The PDK used here is ASAP7 with modified .lib files: the timing, capacitance and power values were changed, while the .lef, .gds and wire RC files are unchanged. All results below are for the modified .lib, and differ from what the original PDK gives.

## src/rtl/program_counter_unit_pkg.sv

```systemverilog
// Shared types for the FRANK program counter unit: sequencer state encoding,
// the control-flow request bundle and the clock-edge selector macro.
`ifndef PROGRAM_COUNTER_UNIT_PKG_SV
`define PROGRAM_COUNTER_UNIT_PKG_SV

// Clock-edge selector used by every sequential block of this unit.
`define PCU_CLK_EDGE posedge

package program_counter_unit_pkg;

    // Sequencer states.
    typedef enum logic [1:0] {
        RUN      = 2'd0,
        RET_WAIT = 2'd1,
        HALT     = 2'd2,
        FAULT    = 2'd3
    } pcu_state_t;

    // Control-flow requests in decreasing priority order (halt highest).
    typedef struct packed {
        logic halt;
        logic ret;
        logic call;
        logic jmp;
        logic brz;
        logic brc;
    } pcu_req_t;

endpackage

`endif

```

## src/rtl/program_counter_unit_pc_next_mux.sv

```systemverilog
// Next-PC selector: resolves the request priority and returns the next PC
// together with the qualified action taken.
// Ports:
//   pc, target        current PC and jump/branch/call destination
//   req               request bundle (halt > ret > call > jmp > brz > brc)
//   zero, carry       ALU flags for the conditional branches
//   full, empty       call-depth status
//   next_pc           PC to load when the sequencer advances
//   take_halt/call/ret/ovf/unf  resolved action qualifiers
module program_counter_unit_pc_next_mux
    import program_counter_unit_pkg::*;
#(
    parameter int unsigned data_width = 8
) (
    input  logic [data_width-1:0] pc,
    input  logic [data_width-1:0] target,
    input  pcu_req_t              req,
    input  logic                  zero,
    input  logic                  carry,
    input  logic                  full,
    input  logic                  empty,
    output logic [data_width-1:0] next_pc,
    output logic                  take_halt,
    output logic                  take_call,
    output logic                  take_ret,
    output logic                  take_ovf,
    output logic                  take_unf
);

    logic [data_width-1:0] pc_inc;

    // Plain increment wraps naturally at the data width.
    assign pc_inc = pc + data_width'(1);

    // Priority resolution.
    always_comb begin
        next_pc   = pc_inc;
        take_halt = 1'b0;
        take_call = 1'b0;
        take_ret  = 1'b0;
        take_ovf  = 1'b0;
        take_unf  = 1'b0;
        if (req.halt) begin
            next_pc   = pc;
            take_halt = 1'b1;
        end else if (req.ret) begin
            next_pc = pc;
            if (empty) begin
                take_unf = 1'b1;
            end else begin
                take_ret = 1'b1;
            end
        end else if (req.call) begin
            if (full) begin
                next_pc  = pc;
                take_ovf = 1'b1;
            end else begin
                next_pc   = target;
                take_call = 1'b1;
            end
        end else if (req.jmp) begin
            next_pc = target;
        end else if (req.brz) begin
            next_pc = zero ? target : pc_inc;
        end else if (req.brc) begin
            next_pc = carry ? target : pc_inc;
        end
    end

endmodule

```

## src/rtl/program_counter_unit.sv

```systemverilog
// Program counter and control-flow sequencer for the FRANK processor.
// Drives the instruction stack's PC/call/rtrn inputs and reloads the PC from
// the stack on return. Tracks call depth to flag overflow/underflow.
// Ports:
//   clk, rst                 clock, synchronous active-high reset
//   i_en                     advance enable in RUN
//   i_halt..i_brc            control-flow requests
//   i_zero, i_carry          ALU flags
//   i_target                 jump/branch/call destination
//   i_Stack                  return address from the stack
//   o_PC                     current PC
//   o_call, o_rtrn           stack push/pop strobes (combinational)
//   o_busy, o_halted         state decode
//   o_overflow, o_underflow  sticky depth faults
module program_counter_unit
    import program_counter_unit_pkg::*;
#(
    parameter int unsigned data_width = 8,
    parameter int unsigned addr_width = 4
) (
    input  logic                  clk,
    input  logic                  rst,
    input  logic                  i_en,
    input  logic                  i_halt,
    input  logic                  i_call,
    input  logic                  i_ret,
    input  logic                  i_jmp,
    input  logic                  i_brz,
    input  logic                  i_brc,
    input  logic                  i_zero,
    input  logic                  i_carry,
    input  logic [data_width-1:0] i_target,
    input  logic [data_width-1:0] i_Stack,
    output logic [data_width-1:0] o_PC,
    output logic                  o_call,
    output logic                  o_rtrn,
    output logic                  o_busy,
    output logic                  o_halted,
    output logic                  o_overflow,
    output logic                  o_underflow
);

    localparam int unsigned          DEPTH_W   = addr_width + 1;
    localparam logic [DEPTH_W-1:0]   DEPTH_MAX = DEPTH_W'(2 ** addr_width);

    pcu_state_t            state;
    pcu_state_t            state_next;
    pcu_req_t              req;
    logic [DEPTH_W-1:0]    depth;
    logic [data_width-1:0] next_pc;
    logic                  take_halt;
    logic                  take_call;
    logic                  take_ret;
    logic                  take_ovf;
    logic                  take_unf;
    logic                  advance;

    assign req = '{halt: i_halt, ret: i_ret, call: i_call,
                   jmp: i_jmp, brz: i_brz, brc: i_brc};

    // Requests only act in RUN with enable; reset masks them so no strobe
    // reaches the stack during a reset cycle.
    assign advance = (state == RUN) && i_en && !rst;

    program_counter_unit_pc_next_mux #(
        .data_width (data_width)
    ) u_pc_next_mux (
        .pc        (o_PC),
        .target    (i_target),
        .req       (req),
        .zero      (i_zero),
        .carry     (i_carry),
        .full      (depth == DEPTH_MAX),
        .empty     (depth == '0),
        .next_pc   (next_pc),
        .take_halt (take_halt),
        .take_call (take_call),
        .take_ret  (take_ret),
        .take_ovf  (take_ovf),
        .take_unf  (take_unf)
    );

    // State register.
    always_ff @(`PCU_CLK_EDGE clk) begin
        if (rst) begin
            state <= RUN;
        end else begin
            state <= state_next;
        end
    end

    // Next-state logic; HALT and FAULT are terminal until reset.
    always_comb begin
        state_next = state;
        case (state)
            RUN: begin
                if (advance) begin
                    if (take_halt) begin
                        state_next = HALT;
                    end else if (take_ret) begin
                        state_next = RET_WAIT;
                    end else if (take_ovf || take_unf) begin
                        state_next = FAULT;
                    end
                end
            end
            RET_WAIT: state_next = RUN;
            default:  state_next = state;
        endcase
    end

    // Output decode.
    always_comb begin
        o_call   = advance && take_call;
        o_rtrn   = advance && take_ret;
        o_busy   = (state != RUN);
        o_halted = (state == HALT);
    end

    // PC, depth counter and sticky fault flags.
    always_ff @(`PCU_CLK_EDGE clk) begin
        if (rst) begin
            o_PC        <= '0;
            depth       <= '0;
            o_overflow  <= 1'b0;
            o_underflow <= 1'b0;
        end else if (state == RET_WAIT) begin
            // Stack read data is valid one cycle after the pop strobe.
            o_PC <= i_Stack;
        end else if (advance) begin
            o_PC <= next_pc;
            if (take_call) begin
                depth <= depth + DEPTH_W'(1);
            end else if (take_ret) begin
                depth <= depth - DEPTH_W'(1);
            end
            if (take_ovf) begin
                o_overflow <= 1'b1;
            end
            if (take_unf) begin
                o_underflow <= 1'b1;
            end
        end
    end

endmodule

```

## config.mk

```make
export PLATFORM = asap7
export DESIGN_NAME = program_counter_unit
export DESIGN_NICKNAME = d
export VERILOG_FILES = /design/src/rtl/program_counter_unit_pkg.sv /design/src/rtl/program_counter_unit_pc_next_mux.sv /design/src/rtl/program_counter_unit.sv
export SDC_FILE = /design/constraint.sdc
export NUM_CORES = 1
export LEC_CHECK = 0
export ABC_AREA = 1
export BUFFER_PORTS_ARGS = -buffer_cell BUFx3_ASAP7_75t_R
export CAP_MARGIN = 20
export CORE_UTILIZATION = 60
export CORNER = WC
export CTS_CLUSTER_DIAMETER = 40
export CTS_CLUSTER_SIZE = 10
export DETAILED_ROUTE_END_ITERATION = 12
export GPL_TIMING_DRIVEN = 0
export PLACE_DENSITY = 0.88
export RECOVER_POWER = 25
export SLEW_MARGIN = 20
export SYNTH_ARGS = -nofsm -noshare
export SYNTH_HDL_FRONTEND = slang
export SYNTH_SLANG_ARGS = --single-unit
export WC_NLDM_LIB_FILES = /design/modified/asap7sc7p5t_AO_RVT_SS_nldm_211120.lib /design/modified/asap7sc7p5t_INVBUF_RVT_SS_nldm_220122.lib /design/modified/asap7sc7p5t_OA_RVT_SS_nldm_211120.lib /design/modified/asap7sc7p5t_SIMPLE_RVT_SS_nldm_211120.lib /design/modified/asap7sc7p5t_SEQ_RVT_SS_nldm_220123.lib
```

## constraint.sdc

```tcl
# times in ps, capacitances in fF
create_clock -name clk -period 690 [get_ports clk]
set_input_delay 69 -clock clk [delete_from_list [all_inputs] [get_ports clk]]
set_output_delay 69 -clock clk [all_outputs]
set_load 5 [all_outputs]
```

## asap7_excerpts/config.mk

```make
# Some lines of asap7/config.mk
# The design's config.mk overrides what is set with ?=.
export DONT_USE_CELLS          = *x1p*_ASAP7* *xp*_ASAP7*
export DONT_USE_CELLS          += SDF* ICG*
export PLACE_DENSITY ?= 0.60
export MIN_ROUTING_LAYER       ?= M2
export MIN_CLK_ROUTING_LAYER   ?= M4
export MAX_ROUTING_LAYER       ?= M7
```

## asap7_excerpts/tech.lef

```lef
# Some lines of asap7/lef/asap7_tech_1x_201209.lef
LAYER M1
  TYPE ROUTING ;
  DIRECTION VERTICAL ;
  PITCH 0.036 ;
  WIDTH 0.018 ;
END M1
LAYER M2
  TYPE ROUTING ;
  DIRECTION HORIZONTAL ;
  WIDTH 0.018 ;
  PITCH 0.045 0.036 ;
END M2
LAYER M3
  TYPE ROUTING ;
  DIRECTION VERTICAL ;
  PITCH 0.036 ;
  WIDTH 0.018 ;
END M3
LAYER M4
  TYPE ROUTING ;
  DIRECTION HORIZONTAL ;
  PITCH 0.048 ;
  WIDTH 0.024 ;
END M4
LAYER M5
  TYPE ROUTING ;
  DIRECTION VERTICAL ;
  PITCH 0.048 ;
  WIDTH 0.024 ;
END M5
LAYER M6
  TYPE ROUTING ;
  DIRECTION HORIZONTAL ;
  PITCH 0.064 ;
  WIDTH 0.032 ;
END M6
LAYER M7
  TYPE ROUTING ;
  DIRECTION VERTICAL ;
  PITCH 0.064 ;
  WIDTH 0.032 ;
  TYPE ROUTING ;
  DIRECTION VERTICAL ;
END M7
# Some lines of asap7/lef/asap7sc7p5t_28_R_1x_220121a.lef
SITE asap7sc7p5t
  CLASS CORE ;
  SIZE 0.054 BY 0.270 ;
END asap7sc7p5t
```

## asap7_excerpts/setRC.tcl

```tcl
# Some lines of asap7/setRC.tcl
# Resistance in kohm and capacitance in fF, per um of wire. Final timing uses extracted values instead.
set_layer_rc -layer M2 -resistance 4.62311E-02 -capacitance 1.84542E-01
set_layer_rc -layer M3 -resistance 3.63251E-02 -capacitance 1.53955E-01
set_layer_rc -layer M4 -resistance 2.03083E-02 -capacitance 1.89434E-01
set_layer_rc -layer M5 -resistance 1.93005E-02 -capacitance 1.71593E-01
set_layer_rc -layer M6 -resistance 1.18619E-02 -capacitance 1.76146E-01
set_layer_rc -layer M7 -resistance 1.25311E-02 -capacitance 1.47030E-01
set_wire_rc -signal -resistance 3.23151E-02 -capacitance 1.73323E-01
set_wire_rc -clock -resistance 5.13971E-02 -capacitance 1.44549E-01
```

## asap7_excerpts/modified/cells.lib

```liberty
/* modified .lib (not the original values) */
/* Excerpt of the modified library that the flow read. Cells: for some kinds of gate, the type with
   the most instances after synthesis (run 1). It also covers part of the worst setup path after
   layout (run 1). Some of that path's arcs have their delay table, with only the index points near
   the path's slews and loads. The other tables are samples, cut to their first index points. All
   files have the units and conditions of the first. Everything else is left out. */
/* /design/modified/asap7sc7p5t_AO_RVT_SS_nldm_211120.lib (modified) */
library (asap7sc7p5t_AO_RVT_SS_nldm_211120) {
  delay_model : table_lookup;
  capacitive_load_unit (1,ff);
  leakage_power_unit : "1pW";
  time_unit : "1ps";
  voltage_unit : "1V";
  nom_voltage : 0.63;
  lu_table_template (delay_template_7x7_x1) {
    variable_1 : input_net_transition;
    variable_2 : total_output_net_capacitance;
  }
  cell (AO21x1_ASAP7_75t_R) {
    area : 0.08748;
    leakage_power () {
      value : 1228.59;
    }
    pin (Y) {
      direction : output;
      function : "(A1 * A2) + (B)";
      max_capacitance : 46.08;
      timing () {
        related_pin : "A1";
        timing_sense : positive_unate;
        timing_type : combinational;
        cell_rise (delay_template_7x7_x1) {
          index_1 ("5, 10");
          index_2 ("0.72, 1.44, 2.88");
          values ( \
            "33.3613, 40.4604, 53.5397", \
            "35.0686, 42.1718, 55.2492" \
          );
        }
      }
    }
    pin (A1) {
      direction : input;
      capacitance : 0.519651;
    }
    pin (A2) {
      direction : input;
      capacitance : 0.533535;
    }
    pin (B) {
      direction : input;
      capacitance : 0.534432;
    }
  }
}
/* /design/modified/asap7sc7p5t_INVBUF_RVT_SS_nldm_220122.lib (modified) */
library (asap7sc7p5t_INVBUF_RVT_SS_nldm_211120) {
  lu_table_template (delay_template_7x7_x1) {
    variable_1 : input_net_transition;
    variable_2 : total_output_net_capacitance;
  }
  power_lut_template (power_template_7x7_x1) {
    variable_1 : input_transition_time;
    variable_2 : total_output_net_capacitance;
  }
  cell (BUFx2_ASAP7_75t_R) {
    area : 0.0729;
    leakage_power () {
      value : 1263.55;
    }
    pin (Y) {
      direction : output;
      function : "A";
      max_capacitance : 92.16;
    }
    pin (A) {
      direction : input;
      capacitance : 0.48624;
    }
  }
  cell (BUFx3_ASAP7_75t_R) {
    area : 0.08748;
    pin (Y) {
      direction : output;
      function : "A";
      max_capacitance : 92.16;
      timing () {
        related_pin : "A";
        timing_sense : positive_unate;
        timing_type : combinational;
        cell_rise (delay_template_7x7_x1) {
          index_1 ("20, 40");
          index_2 ("2.88, 5.76");
          values ( \
            "34.2736, 41.7048", \
            "41.7644, 49.1622" \
          );
        }
      }
    }
    pin (A) {
      direction : input;
      capacitance : 0.564199;
    }
  }
  cell (INVx1_ASAP7_75t_R) {
    area : 0.04374;
    leakage_power () {
      value : 636.442;
    }
    pin (Y) {
      direction : output;
      function : "!A";
      max_capacitance : 46.08;
      internal_power () {
        related_pin : "A";
        rise_power (power_template_7x7_x1) {
          index_1 ("5, 10");
          index_2 ("0.72, 1.44");
          values ( \
            "0.0939608, 0.0954113", \
            "0.0912748, 0.0933424" \
          );
        }
      }
    }
    pin (A) {
      direction : input;
      capacitance : 0.399349;
    }
  }
  cell (INVx3_ASAP7_75t_R) {
    area : 0.0729;
    pin (Y) {
      direction : output;
      function : "!A";
      max_capacitance : 92.16;
      timing () {
        related_pin : "A";
        timing_sense : negative_unate;
        timing_type : combinational;
        cell_rise (delay_template_7x7_x1) {
          index_1 ("40, 80");
          index_2 ("2.88, 5.76, 11.52");
          values ( \
            "27.0841, 36.9827, 52.511", \
            "35.8727, 49.8536, 70.0975" \
          );
        }
      }
    }
    pin (A) {
      direction : input;
      capacitance : 1.1331;
    }
  }
}
/* /design/modified/asap7sc7p5t_OA_RVT_SS_nldm_211120.lib (modified) */
library (asap7sc7p5t_OA_RVT_SS_nldm_211120) {
  lu_table_template (delay_template_7x7_x1) {
    variable_1 : input_net_transition;
    variable_2 : total_output_net_capacitance;
  }
  cell (OAI21x1_ASAP7_75t_R) {
    area : 0.11664;
    leakage_power () {
      value : 878.237;
    }
    pin (Y) {
      direction : output;
      function : "(!A1 * !A2) + (!B)";
      max_capacitance : 46.08;
      timing () {
        related_pin : "A1";
        timing_sense : negative_unate;
        timing_type : combinational;
        cell_rise (delay_template_7x7_x1) {
          index_1 ("5, 10, 20");
          index_2 ("0.72, 1.44");
          values ( \
            "21.1569, 27.7036", \
            "23.1321, 29.6477", \
            "27.3678, 33.8997" \
          );
        }
      }
    }
    pin (A1) {
      direction : input;
      capacitance : 0.832874;
    }
    pin (A2) {
      direction : input;
      capacitance : 0.708237;
    }
    pin (B) {
      direction : input;
      capacitance : 0.945724;
    }
  }
}
/* /design/modified/asap7sc7p5t_SIMPLE_RVT_SS_nldm_211120.lib (modified) */
library (asap7sc7p5t_SIMPLE_RVT_SS_nldm_211120) {
  lu_table_template (delay_template_7x7_x1) {
    variable_1 : input_net_transition;
    variable_2 : total_output_net_capacitance;
  }
  power_lut_template (power_template_7x7_x1) {
    variable_1 : input_transition_time;
    variable_2 : total_output_net_capacitance;
  }
  cell (MAJx2_ASAP7_75t_R) {
    area : 0.13122;
    leakage_power () {
      value : 1479.86;
    }
    pin (Y) {
      direction : output;
      function : "(A * B) + (A * C) + (B * C)";
      max_capacitance : 92.16;
      timing () {
        related_pin : "A";
        timing_sense : positive_unate;
        timing_type : combinational;
        cell_rise (delay_template_7x7_x1) {
          index_1 ("5, 10");
          index_2 ("1.44, 2.88");
          values ( \
            "29.1732, 34.5915", \
            "30.5766, 35.9798" \
          );
        }
      }
    }
    pin (A) {
      direction : input;
      capacitance : 0.383557;
    }
    pin (B) {
      direction : input;
      capacitance : 0.721899;
    }
    pin (C) {
      direction : input;
      capacitance : 0.609008;
    }
  }
  cell (NAND2x1_ASAP7_75t_R) {
    area : 0.08748;
    leakage_power () {
      value : 591.542;
    }
    pin (Y) {
      direction : output;
      function : "(!A) + (!B)";
      max_capacitance : 46.08;
      internal_power () {
        related_pin : "B";
        rise_power (power_template_7x7_x1) {
          index_1 ("5, 10, 20");
          index_2 ("0.72, 1.44, 2.88");
          values ( \
            "0.154834, 0.159677, 0.1632", \
            "0.148475, 0.154539, 0.158739", \
            "0.143537, 0.146808, 0.152931" \
          );
        }
      }
    }
    pin (A) {
      direction : input;
      capacitance : 0.628931;
    }
    pin (B) {
      direction : input;
      capacitance : 0.628622;
    }
  }
  cell (NAND2x2_ASAP7_75t_R) {
    area : 0.1458;
    pin (Y) {
      direction : output;
      function : "(!A) + (!B)";
      max_capacitance : 92.16;
      timing () {
        related_pin : "B";
        timing_sense : negative_unate;
        timing_type : combinational;
        cell_fall (delay_template_7x7_x1) {
          index_1 ("80, 160");
          index_2 ("1.44, 2.88, 5.76");
          values ( \
            "20.5088, 26.8181, 36.5225", \
            "25.7811, 34.4533, 48.0482" \
          );
        }
      }
    }
    pin (A) {
      direction : input;
      capacitance : 1.21803;
    }
    pin (B) {
      direction : input;
      capacitance : 1.29945;
    }
  }
  cell (OR3x1_ASAP7_75t_R) {
    area : 0.08748;
    leakage_power () {
      value : 769.114;
    }
    pin (Y) {
      direction : output;
      function : "(A) + (B) + (C)";
      max_capacitance : 46.08;
      timing () {
        related_pin : "A";
        timing_sense : positive_unate;
        timing_type : combinational;
        cell_fall (delay_template_7x7_x1) {
          index_1 ("20, 40, 80");
          index_2 ("1.44, 2.88, 5.76");
          values ( \
            "54.6019, 64.7046, 82.0775", \
            "60.7724, 70.8811, 88.2501", \
            "71.8378, 82.1753, 99.7323" \
          );
        }
      }
    }
    pin (A) {
      direction : input;
      capacitance : 0.505245;
    }
    pin (B) {
      direction : input;
      capacitance : 0.470031;
    }
    pin (C) {
      direction : input;
      capacitance : 0.47051;
    }
  }
  cell (XOR2x2_ASAP7_75t_R) {
    area : 0.16038;
    leakage_power () {
      value : 2238.24;
    }
    pin (Y) {
      direction : output;
      function : "(A * !B) + (!A * B)";
      max_capacitance : 92.16;
      timing () {
        related_pin : "A";
        timing_sense : positive_unate;
        timing_type : combinational;
        when : "!B";
        cell_rise (delay_template_7x7_x1) {
          index_1 ("5, 10");
          index_2 ("1.44, 2.88");
          values ( \
            "34.0164, 40.3038", \
            "35.5164, 41.7903" \
          );
        }
      }
    }
    pin (A) {
      direction : input;
      capacitance : 0.635441;
    }
    pin (B) {
      direction : input;
      capacitance : 0.675867;
    }
  }
}
/* /design/modified/asap7sc7p5t_SEQ_RVT_SS_nldm_220123.lib (modified) */
library (asap7sc7p5t_SEQ_RVT_SS_nldm_220123) {
  lu_table_template (delay_template_7x7) {
    variable_1 : input_net_transition;
    variable_2 : total_output_net_capacitance;
  }
  power_lut_template (passive_power_template_7x1) {
    variable_1 : input_transition_time;
  }
  cell (DFFHQNx1_ASAP7_75t_R) {
    area : 0.2916;
    leakage_power () {
      value : 2990.83;
    }
    pin (QN) {
      direction : output;
      function : "IQN";
      max_capacitance : 46.08;
      timing () {
        related_pin : "CLK";
        timing_sense : non_unate;
        timing_type : rising_edge;
        cell_rise (delay_template_7x7) {
          index_1 ("20, 40, 80");
          index_2 ("1.44, 2.88, 5.76, 11.52");
          values ( \
            "101.695, 117.211, 143.395, 190.507", \
            "110.124, 125.641, 151.819, 198.938", \
            "122.971, 138.491, 164.672, 211.78" \
          );
        }
      }
    }
    pin (CLK) {
      direction : input;
      capacitance : 0.410907;
      internal_power () {
        when : "(!D * !QN)";
        fall_power (passive_power_template_7x1) {
          index_1 ("5, 10");
          values ( \
            "0.604745, 0.601927" \
          );
        }
      }
    }
    pin (D) {
      direction : input;
      capacitance : 0.482748;
    }
    ff (IQN,IQNN) {
      clocked_on : "CLK";
      next_state : "!D";
    }
  }
}
```

# results with the modified .lib
### Use of the excerpt's cells after synthesis (run 1)

Instances and area:

| cell | number | area (µm²) |
|---|---|---|
| NAND2x1 | 77 | 6.736 |
| INVx1 | 46 | 2.012 |
| DFFHQNx1 | 17 | 4.957 |
| OR3x1 | 13 | 1.137 |
| OAI21x1 | 7 | 0.816 |
| NAND2x2 | 6 | 0.875 |
| XOR2x2 | 5 | 0.802 |
| BUFx2 | 4 | 0.292 |
| AO21x1 | 3 | 0.262 |
| MAJx2 | 1 | 0.131 |
| INVx3 | 1 | 0.073 |
| types not in the excerpt (8) | 59 | 6.707 |
| all cells | 239 | 24.801 |

### Slew, load and delay along the final worst setup path (run 1)

Extracted parasitics: loads include the wires, and delays are computed at the effective capacitance, not at the whole load.

| launch | value |
|---|---|
| path type | reg-to-output |
| launch clock arrival | 73.3 ps |

Arcs:

| cell | timing arc | transitions | input wire delay (ps) | input transition (ps) | fanout | load (fF) | cell delay (ps) |
|---|---|---|---|---|---|---|---|
| DFFHQNx1 | CLK -> QN | rise -> rise | 0.0 | 51.7 | 7 | 5.04 | 148.9 |
| NAND2x2 | B -> Y | rise -> fall | 0.3 | 112.1 | 2 | 1.18 | 21.3 |
| OR3x1 | A -> Y | fall -> fall | 0.1 | 26.2 | 3 | 2.51 | 63.9 |
| INVx3 | A -> Y | fall -> rise | 0.3 | 41.8 | 5 | 3.81 | 30.6 |
| NAND2x1 | A -> Y | rise -> fall | 0.3 | 36.8 | 2 | 2.07 | 22.3 |
| INVx1 | A -> Y | fall -> rise | 0.2 | 24.6 | 1 | 0.66 | 19.5 |
| BUFx3 | A -> Y | rise -> rise | 0.1 | 21.2 | 1 | 5.16 | 40.4 |

| end of the path | value |
|---|---|
| data arrival time | 421.9 ps |
| required time | 621.0 ps |
| slack | 199.1 ps |

# results with the modified .lib
==> results of run 1 <==
## stage by stage
| step | total power, W | cell area [um^2] |
|---|---|---|
| final | 0.0000657 | 29.8 |
| after global placement | 0.0000554 | 29.6 |
| after detailed placement | 0.0000557 | 29.6 |
| after CTS | 0.0000664 | 29.9 |
| after global routing | 0.0000679 | 29.8 |
| after floorplan | 0.0000495 | 24.8 |
## synth_stat cells
| library cell | count | area share |
|---|---|---|
| NAND2x1 | 77 | 0.27 |
| INVx1 | 46 | 0.081 |
| INVx2 | 26 | 0.061 |
| NAND3x1 | 26 | 0.17 |
| DFFHQNx1 | 17 | 0.20 |
| OR3x1 | 13 | 0.046 |
| OAI21x1 | 7 | 0.033 |
| NAND2x2 | 6 | 0.035 |
| XOR2x2 | 5 | 0.032 |
| BUFx2 | 4 | 0.012 |
| AO21x1 | 3 | 0.011 |
| AO32x1 | 2 | 0.0094 |
| BUFx6f | 1 | 0.0059 |
| INVx3 | 1 | 0.0029 |
| MAJx2 | 1 | 0.0053 |
| NAND3x2 | 1 | 0.012 |
| OR2x2 | 1 | 0.0035 |
| OR4x1 | 1 | 0.0041 |
| XNOR2x2 | 1 | 0.0065 |
## logic make-up (layout without fill, tap and decap cells)
kind of cell,after synthesis,in the layout,share of synthesized area
AND/OR/NAND/NOR,125,125,0.540
flip-flops,17,17,0.200
AO/OA/AOI/OAI,12,12,0.0529
buffers and inverters,78,122,0.163
XOR/XNOR,6,6,0.0388
adder cells (fa/ha/maj),1,1,0.00529
## worst paths after layout
path / start / to
max: state[0] / o_rtrn
min: rst / state[1]
max reg2reg: depth[2] / o_PC[7]
min reg2reg: depth[4] / depth[4]
## registers in the layout, indices dropped and copies added (netlist names)
signal / count
o_underflow: 1
o_overflow: 1
state: 2
depth: 5
o_PC: 8
## power breakdown
group	internal (W)	total [W]	leakage [nW]	switching, W
Clock	0.00000445	0.0000117	2.21	0.00000724
Combinational	0.0000101	0.0000203	213	0.00000991
Sequential	0.0000327	0.0000338	41.8	0.00000101
Total	0.0000473	0.0000657	257	0.0000182
## worst max-delay path, cell delays in order, from the launching register on
cell	delay, ps
DFFHQNx1	149
NAND2x2	21
OR3x1	64
INVx3	31
NAND2x1	22
INVx1	20
BUFx3	40
## layout by cell type (no fill, tap or decap), types with 2 or more instances in the layout
cell,instances
DFFHQNx1,17
INVx2,26
OAI21x1,7
OR3x1,13
NAND2x1,77
NAND2x2,6
BUFx3,33
INVx1,47
AO32x1,2
AO21x1,3
BUFx2,14
XOR2x2,5
NAND3x1,26
## metal layers
layer  up-vias  global-route usage  routed length (um)  part of all wire
M1         784                   -                   -                 -
M2         915               0.150                 143              0.34
M3          75               0.174                 213              0.51
M4          25              0.0204                  36             0.086
M5           0              0.0422                  28             0.067
M6           0                   0                   0                 0
M7           -                   0                   0                 0
## layout make-up
| type | count | area [um^2] |
|---|---|---|
| Sequential cell | 17 | 4.96 |
| Tap cell | 46 | 1.34 |
| Fill cell | 245 | 9.77 |
| Clock inverter | 1 | 0.0437 |
| Timing Repair Buffer | 40 | 3.40 |
| Inverter | 73 | 3.60 |
| Multi-Input combinational cell | 144 | 15.8 |
| Clock buffer | 3 | 0.219 |
| Buffer | 5 | 0.437 |
==> results.toml, run 1 <==
[drt]
dr.first_iter.drc_count = 9
drt_drc_violations_left = 0
ant_nets = 0
vias_per_cell = 5.47
routedWlPerCell_um = 1.28
routed_wirelength_um = 421
vias = 1799
dr.pass1.iters = 2

[floorplan]
die_w_um = 8.43
rows = 23
dieHeight_um = 8.43
pin_count = 41
coreArea_um2 = 39.6
dieArea_um2 = 71.0
initial_utilization = 0.627

[worst_setup_path]
r2r_cells = 13
worstPathArrival_ps = 422
r2r_setup_slack_ps = 253
cp.required_ps = 621
cp_max_fo = 7
crit_type = "reg2out"
endpoint_kind = "primary output"
start_kind = "flop"

[grt]
globalRouteOverflowTotal = 0
grt_util_all_layers = 0.0794
grt_pass1_wl_um = 712
grt_pass1_vias = 1811
grt_max_degree = 11

[timing]
whs_ps = 23.7
setup_viol = 0
worst_slew_pin_slew_ps = 112
final_max_slew_viol_count = 0
finalClockSkew_ps = 5.55
rsz0062_at_grt = "false"
setup_ws_ps = 199
hold_viol = 0
slew_headroom = 0.650
setup_tns_ps = 0
fin_crit_ps = 491
fmax_ghz = 2.04
fin_crit_sh = 0.711

[clock_tree]
h-tree-depth = 1
cts_buffers = 3
cts_tree = "built"
cts_resized = 0
root_buffer = "BUFx2"
cts-hold-fix-buffers = 0
cts_max_path_buffers = 2
clk_latency_ps = 74
clk_pin_slew_worst_paths_ps = 52
post-cts-setup-buffers = 0
cts.sink_count = 17

[placed_design]
dp.cells = 325
port_buffers = 40
dp_slack_ps = 256
hpwl_um = 361
gp_congestion = 0.496

[hold_path]
min_path_cells = 3
hold_path.class = "in2reg"

[synth]
synthCells = 239
syn_area_per_cell_um2 = 0.104
synth-seq-cells = 17
ys_seq_area_frac = 0.200
ys_warn_count = 1
syn_nets = 266
syn_area_um2 = 24.8
synth_cell_types = 19

[cells_and_area]
finalNonFillerCells = 329
post-route-util = 0.753
areaGrowthSynthToFinish_pct = 20.2
drive_above_1_share = 0.318
n_antenna_cell = 0
final_nets = 311

[power]
cellLeakagePower_nw = 257
ir_drop_mv = 0.829
power.density_nw_per_um2 = 2210

[run_status]
status = "complete, no violations"

[run]
max_cap_violations = 0
No activity file was read; power rests on OpenSTA's default activity.
==> run 2: changes to the inputs <==
--- a/config.mk
+++ b/config.mk
@@ -8,13 +8,13 @@
 export ABC_AREA = 1
 export BUFFER_PORTS_ARGS = -buffer_cell BUFx3_ASAP7_75t_R
 export CAP_MARGIN = 20
-export CORE_UTILIZATION = 60
+export CORE_UTILIZATION = 56
 export CORNER = WC
 export CTS_CLUSTER_DIAMETER = 40
 export CTS_CLUSTER_SIZE = 10
 export DETAILED_ROUTE_END_ITERATION = 12
 export GPL_TIMING_DRIVEN = 0
-export PLACE_DENSITY = 0.88
+export PLACE_DENSITY = 0.83
 export RECOVER_POWER = 25
 export SLEW_MARGIN = 20
 export SYNTH_ARGS = -nofsm -noshare
==> constraint.sdc (replaced) <==
# times in ps, capacitances in fF
create_clock -name clk -period 480 [get_ports clk]
set_input_delay 48 -clock clk [delete_from_list [all_inputs] [get_ports clk]]
set_output_delay 48 -clock clk [all_outputs]
set_load 5 [all_outputs]
# results with the modified .lib
==> run 2 against run 1 <==
  * Count of clock-buffer cells in the layout unchanged
  * Non-clock buffer count increased by 1
  * Register-to-register slack worse by 220 ps
  * Wire length shrank 1.9%
  * Worst hold slack worse by 18 ps
  * Design area grew 0.68%
  * Worst setup slack worse by 180 ps
  * Die area grew 5.4%
  * Critical path depth stayed put
  * Sequential power grew 43%
  * Clock skew grew 0.34 ps
  * Critical endpoint is now o_call
==> results.toml, run 2 (synthesis gave the netlist of run 1 again) <==
[worst_setup_path]
crit_type = "reg2out"
cp_max_fo = 6
start_kind = "flop"
cp.required_ps = 432
endpoint_kind = "primary output"
worstPathArrival_ps = 413

[floorplan]
rows = 24
coreArea_um2 = 42.7
dieArea_um2 = 74.9
initial_utilization = 0.581
pin_count = 41
dieHeight_um = 8.65
die_w_um = 8.65

[drt]
route.m4.wl_um = 28
ant_nets = 0
dr.first_iter.drc_count = 8
m3_wirelength_um = 206
routed_wirelength_um = 413
vias_per_cell = 5.48
vias = 1818
drt_drc_violations_left = 0
routedWlPerCell_um = 1.24
dr.pass1.iters = 4
m2Wirelength_um = 159

[grt]
globalRouteOverflowTotal = 0
grt_max_degree = 11
grt_pass1_wl_um = 707
grt_pass1_vias = 1770
grt_util_all_layers = 0.0715

[timing]
fin_crit_sh = 0.961
finalClockSkew_ps = 5.88
slew_headroom = 0.673
hold_viol = 0
worst_slew_pin_slew_ps = 105
whs_ps = 5.57
fmax_ghz = 2.17
setup_viol = 0
fin_crit_ps = 461
setup_ws_ps = 18.9
final_max_slew_viol_count = 0

[cells_and_area]
n_antenna_cell = 0
fillers = 241
reg.largest.list = "o_PC: 8 flops, depth: 5 flops, state: 2 flops"
areaGrowthSynthToFinish_pct = 21.0
largest_reg_flops = 8
final_nets = 312
drive_above_1_share = 0.324
mostFrequentLayoutCells = "NAND2x1, INVx1, BUFx3"
top_register = "o_PC"
final_common_cell = "NAND2x1"

[clock_tree]
h-tree-depth = 1
cts_buffers = 3
cts_tree = "built"
clk_pin_slew_worst_paths_ps = 49
cts.sink_count = 17
root_buffer = "BUFx2"
cts_max_path_buffers = 2
clk_latency_ps = 74
cts-hold-fix-buffers = 0

[power]
ir_drop_mv = 1.01
finalPower_w = 0.0000941
power.density_nw_per_um2 = 3140
cellLeakagePower_nw = 259

[placed_design]
port_buffers = 40
dp_slack_ps = 44.5
hpwl_um = 347
gp_congestion = 0.512

[run_status]
status = "complete, no violations"

[run]
max_cap_violations = 0

[hold_path]
hold_path.class = "in2reg"
## run 2: final cells by class
cell class              count  area [um^2]  share of cell area
clock inverters             1       0.0437             0.00146
plain buffers               5        0.437              0.0146
flip-flops and latches     17         4.96               0.165
repair buffers             41         3.48               0.116
well taps                  48         1.40              0.0466
multi-input cells         144         15.9               0.529
clock buffers               3        0.219             0.00729
inverters                  73         3.60               0.120
## run 2: worst paths after layout
check / startpoint / end / slack [ps] / depth (start not counted)
hold reg to reg: o_PC[7] / o_PC[7] / 114 / 3
setup / recovery: state[0] / o_call / 19 / 6
setup reg to reg: depth[2] / o_PC[0] / 35 / 13
hold / removal: rst / state[0] / 6 / 3
## run 2: through the flow
step / cell area, um^2 / utilization / setup TNS [ps] / cells
after floorplan: 24.8 / - / 0 / 239
after global placement: 29.7 / 0.696 / 0 / 327
after detailed placement: 29.7 / 0.696 / 0 / 327
after CTS: 30.0 / 0.702 / 0 / 331
after global routing: 30.0 / 0.703 / -0.544 / 332
final: 30.0 / 0.703 / 0 / 332
## run 2: critical path, cell delays in order (launching register included)
cell      delay, ps
DFFHQNx1        144
NAND2x2          21
OR3x1            63
INVx3            31
NAND2x1          21
INVx1            19
BUFx3            40
## run 2: per-layer routing
layer	track usage	vias to the layer above	share of wire
M7	0	-	0
M6	0	0	0
M5	0.0239	0	0.046
M4	0.0207	28	0.068
M3	0.154	81	0.50
M2	0.146	923	0.38
M1	-	786	-
## run 2: report_power, final
part | switching (W) | internal [W]
clock | 0.00000999 | 0.00000639
sequential | 0.00000140 | 0.0000470
combinational | 0.0000144 | 0.0000147
## run 2: repair_timing
item | CTS | global route
setup buffers | 0 | 1
setup endpoints to repair | 0 | 2
gates resized for setup | 0 | 1
==> run 3: changes to the inputs <==
--- a/config.mk
+++ b/config.mk
@@ -15,7 +15,6 @@
 export DETAILED_ROUTE_END_ITERATION = 12
 export GPL_TIMING_DRIVEN = 0
 export PLACE_DENSITY = 0.83
-export RECOVER_POWER = 25
 export SLEW_MARGIN = 20
 export SYNTH_ARGS = -nofsm -noshare
 export SYNTH_HDL_FRONTEND = slang
==> constraint.sdc (replaced) <==
# times in ps, capacitances in fF
create_clock -name clk -period 435 [get_ports clk]
set_input_delay 43.5 -clock clk [delete_from_list [all_inputs] [get_ports clk]]
set_output_delay 43.5 -clock clk [all_outputs]
set_load 5 [all_outputs]
# results with the modified .lib
==> run 3 against run 2 <==
  * The run now ends with setup timing unresolved
  * Clock skew is 0.27 ps higher
  * Sequential share of layout area is 0.79 points lower
  * Count of clock-buffer cells in the layout stayed put
  * Worst hold slack better by 2.1 ps
  * Utilization is 3.6 points higher
  * Die area stayed put
  * Global-route usage is 0.29 points higher
  * Combinational power is 20% higher
  * Power is 14% higher
  * Critical path type unchanged
  * Largest cell class unchanged
  * Largest power group unchanged
==> results.toml, run 3 (synthesis gave the netlist of run 1 again) <==
[worst_setup_path]
worstPathArrival_ps = 399
start_kind = "flop"
cp_cell_sequence = "NAND2x2, OR3x1, NAND2x1, INVx2, NAND2x1, INVx2, BUFx4f"
cp_max_fo = 4
r2r_cells = 10
endpoint_kind = "primary output"
max_stage_delay_ps = 133
crit_type = "reg2out"
rr_endpoint = "o_PC[7]"
r2r_setup_slack_ps = -3
worstReg2RegStart = "state[0]"
cp.required_ps = 392
critPathSlowestCell = "DFFHQNx1"

[run_status]
violations = "setup timing"
status = "complete, but fails checks"

[hold_path]
hold_path.class = "in2reg"
hold-path-endpoint = "o_PC[6]"
min_path_cells = 5
min_from = "i_Stack[6]"

[power]
power.density_nw_per_um2 = 3400
ir_drop_mv = 1.23
cellLeakagePower_nw = 292

[drt]
ant_nets = 0
dr.first_iter.drc_count = 14
vias_per_cell = 5.42
routedWlPerCell_um = 1.30
vias = 1864
routed_wirelength_um = 447
drt_drc_violations_left = 0
dr.pass1.iters = 4

[floorplan]
rows = 24
pin_count = 41
dieArea_um2 = 74.9
coreArea_um2 = 42.7
initial_utilization = 0.581
dieHeight_um = 8.65
die_w_um = 8.65

[cells_and_area]
largest_reg_flops = 8
areaGrowthSynthToFinish_pct = 27.1
fillers = 226
final_common_cell = "NAND2x1"
drive_above_1_share = 0.375
final_nets = 324
mostFrequentLayoutCells = "NAND2x1, BUFx3, INVx1"
reg.largest.list = "o_PC: 8 flops, depth: 5 flops, state: 2 flops"
n_antenna_cell = 0
post-route-util = 0.738
top_register = "o_PC"

[placed_design]
gp_congestion = 0.512
port_buffers = 40
hpwl_um = 347

[timing]
setup_ws_ps = -7.34
fin_crit_sh = 1.02
setup_viol = 3
final_max_slew_viol_count = 0
rsz0062_at_grt = "true"
worst_slew_pin_slew_ps = 92.1
finalClockSkew_ps = 6.15
hold_viol = 0
slew_headroom = 0.712
fin_crit_ps = 442
whs_ps = 7.65
fmax_ghz = 2.26

[grt]
grt_pass1_vias = 1847
grt_pass1_wl_um = 733
globalRouteOverflowTotal = 0
grt_util_all_layers = 0.0744
grt_max_degree = 11

[clock_tree]
clk_latency_ps = 75
cts.sink_count = 17
h-tree-depth = 1
cts_tree = "built"
clk_pin_slew_worst_paths_ps = 53
root_buffer = "BUFx2"
cts_max_path_buffers = 2
cts_buffers = 3

[run]
max_cap_violations = 0
run 3: changes by cell type in the layout (fill, tap and decap cells not counted):
cell	delta
INVx1	-6
BUFx6f	+1
NAND3x1	-1
NAND3x2	+1
BUFx3	+16
BUFx2	-6
INVx4	+2
INVx2	+3
BUFx4f	+1
INVx3	+1
run 3: timing repair:
| action | in CTS | in global routing |
|---|---|---|
| hold buffers | 0 | 1 |
| endpoints found under the setup margin | 7 | 13 |
| pin swaps | 4 | 5 |
| gates resized for setup | 7 | 7 |
| setup buffers | 8 | 4 |
| cloned | 0 | 0 |
| hold endpoints to repair | 0 | 1 |
run 3: how the worst max path moves through the flow:
stage | from | to | cells after the start
after floorplan | o_PC[0] | o_PC[7] | 10
after global placement | depth[2] | o_PC[0] | 13
after detailed placement | depth[2] | o_PC[0] | 13
after CTS | depth[2] | o_rtrn | 7
after global routing | depth[2] | o_rtrn | 7
final | depth[2] | o_rtrn | 7
run 3: power by group:
group / internal [W] / switching, W / leakage (nW)
logic: 0.0000183 / 0.0000166 / 248
clock network: 0.00000706 / 0.0000114 / 2.21
registers: 0.0000519 / 0.00000152 / 41.8
total: 0.0000772 / 0.0000295 / 292
run 3: area by class of cell:
cell class	count	area [um^2]	share of cell area
repair buffers	53	4.71	0.149
inverters	73	3.76	0.119
clock inverters	1	0.0437	0.00139
plain buffers	5	0.437	0.0139
multi-input cells	144	16.0	0.507
clock buffers	3	0.219	0.00694
flip-flops and latches	17	4.96	0.157
well taps	48	1.40	0.0444
run 3: routing by layer:
layer	global-route usage	vias to the layer above	routed length, um
M1	-	809	-
M3	0.163	78	228
M4	0.0223	26	32
M6	0	0	0
M5	0.0262	0	19
M2	0.147	951	167
M7	0	-	0
run 3: worst max-delay path: cells and delay by family, from the launching register on:
kind	cells	cell delay (ps)
simple gates	4	122
flops	1	133
buf+inv	3	69
run 3: per-stage QoR:
stage / setup slack (ps) / instances / power (W) / cell area, um^2 / TNS [ps]
after floorplan: 15.7 / 239 / 0.0000783 / 24.8 / 0
after global placement: 3.79 / 327 / 0.0000879 / 29.7 / 0
after detailed placement: -0.522 / 327 / 0.0000881 / 29.7 / -0.647
after CTS: -7.71 / 339 / 0.000106 / 30.8 / -14.8
after global routing: -24.4 / 344 / 0.000110 / 31.5 / -155
final: -7.34 / 344 / 0.000107 / 31.5 / -15.4
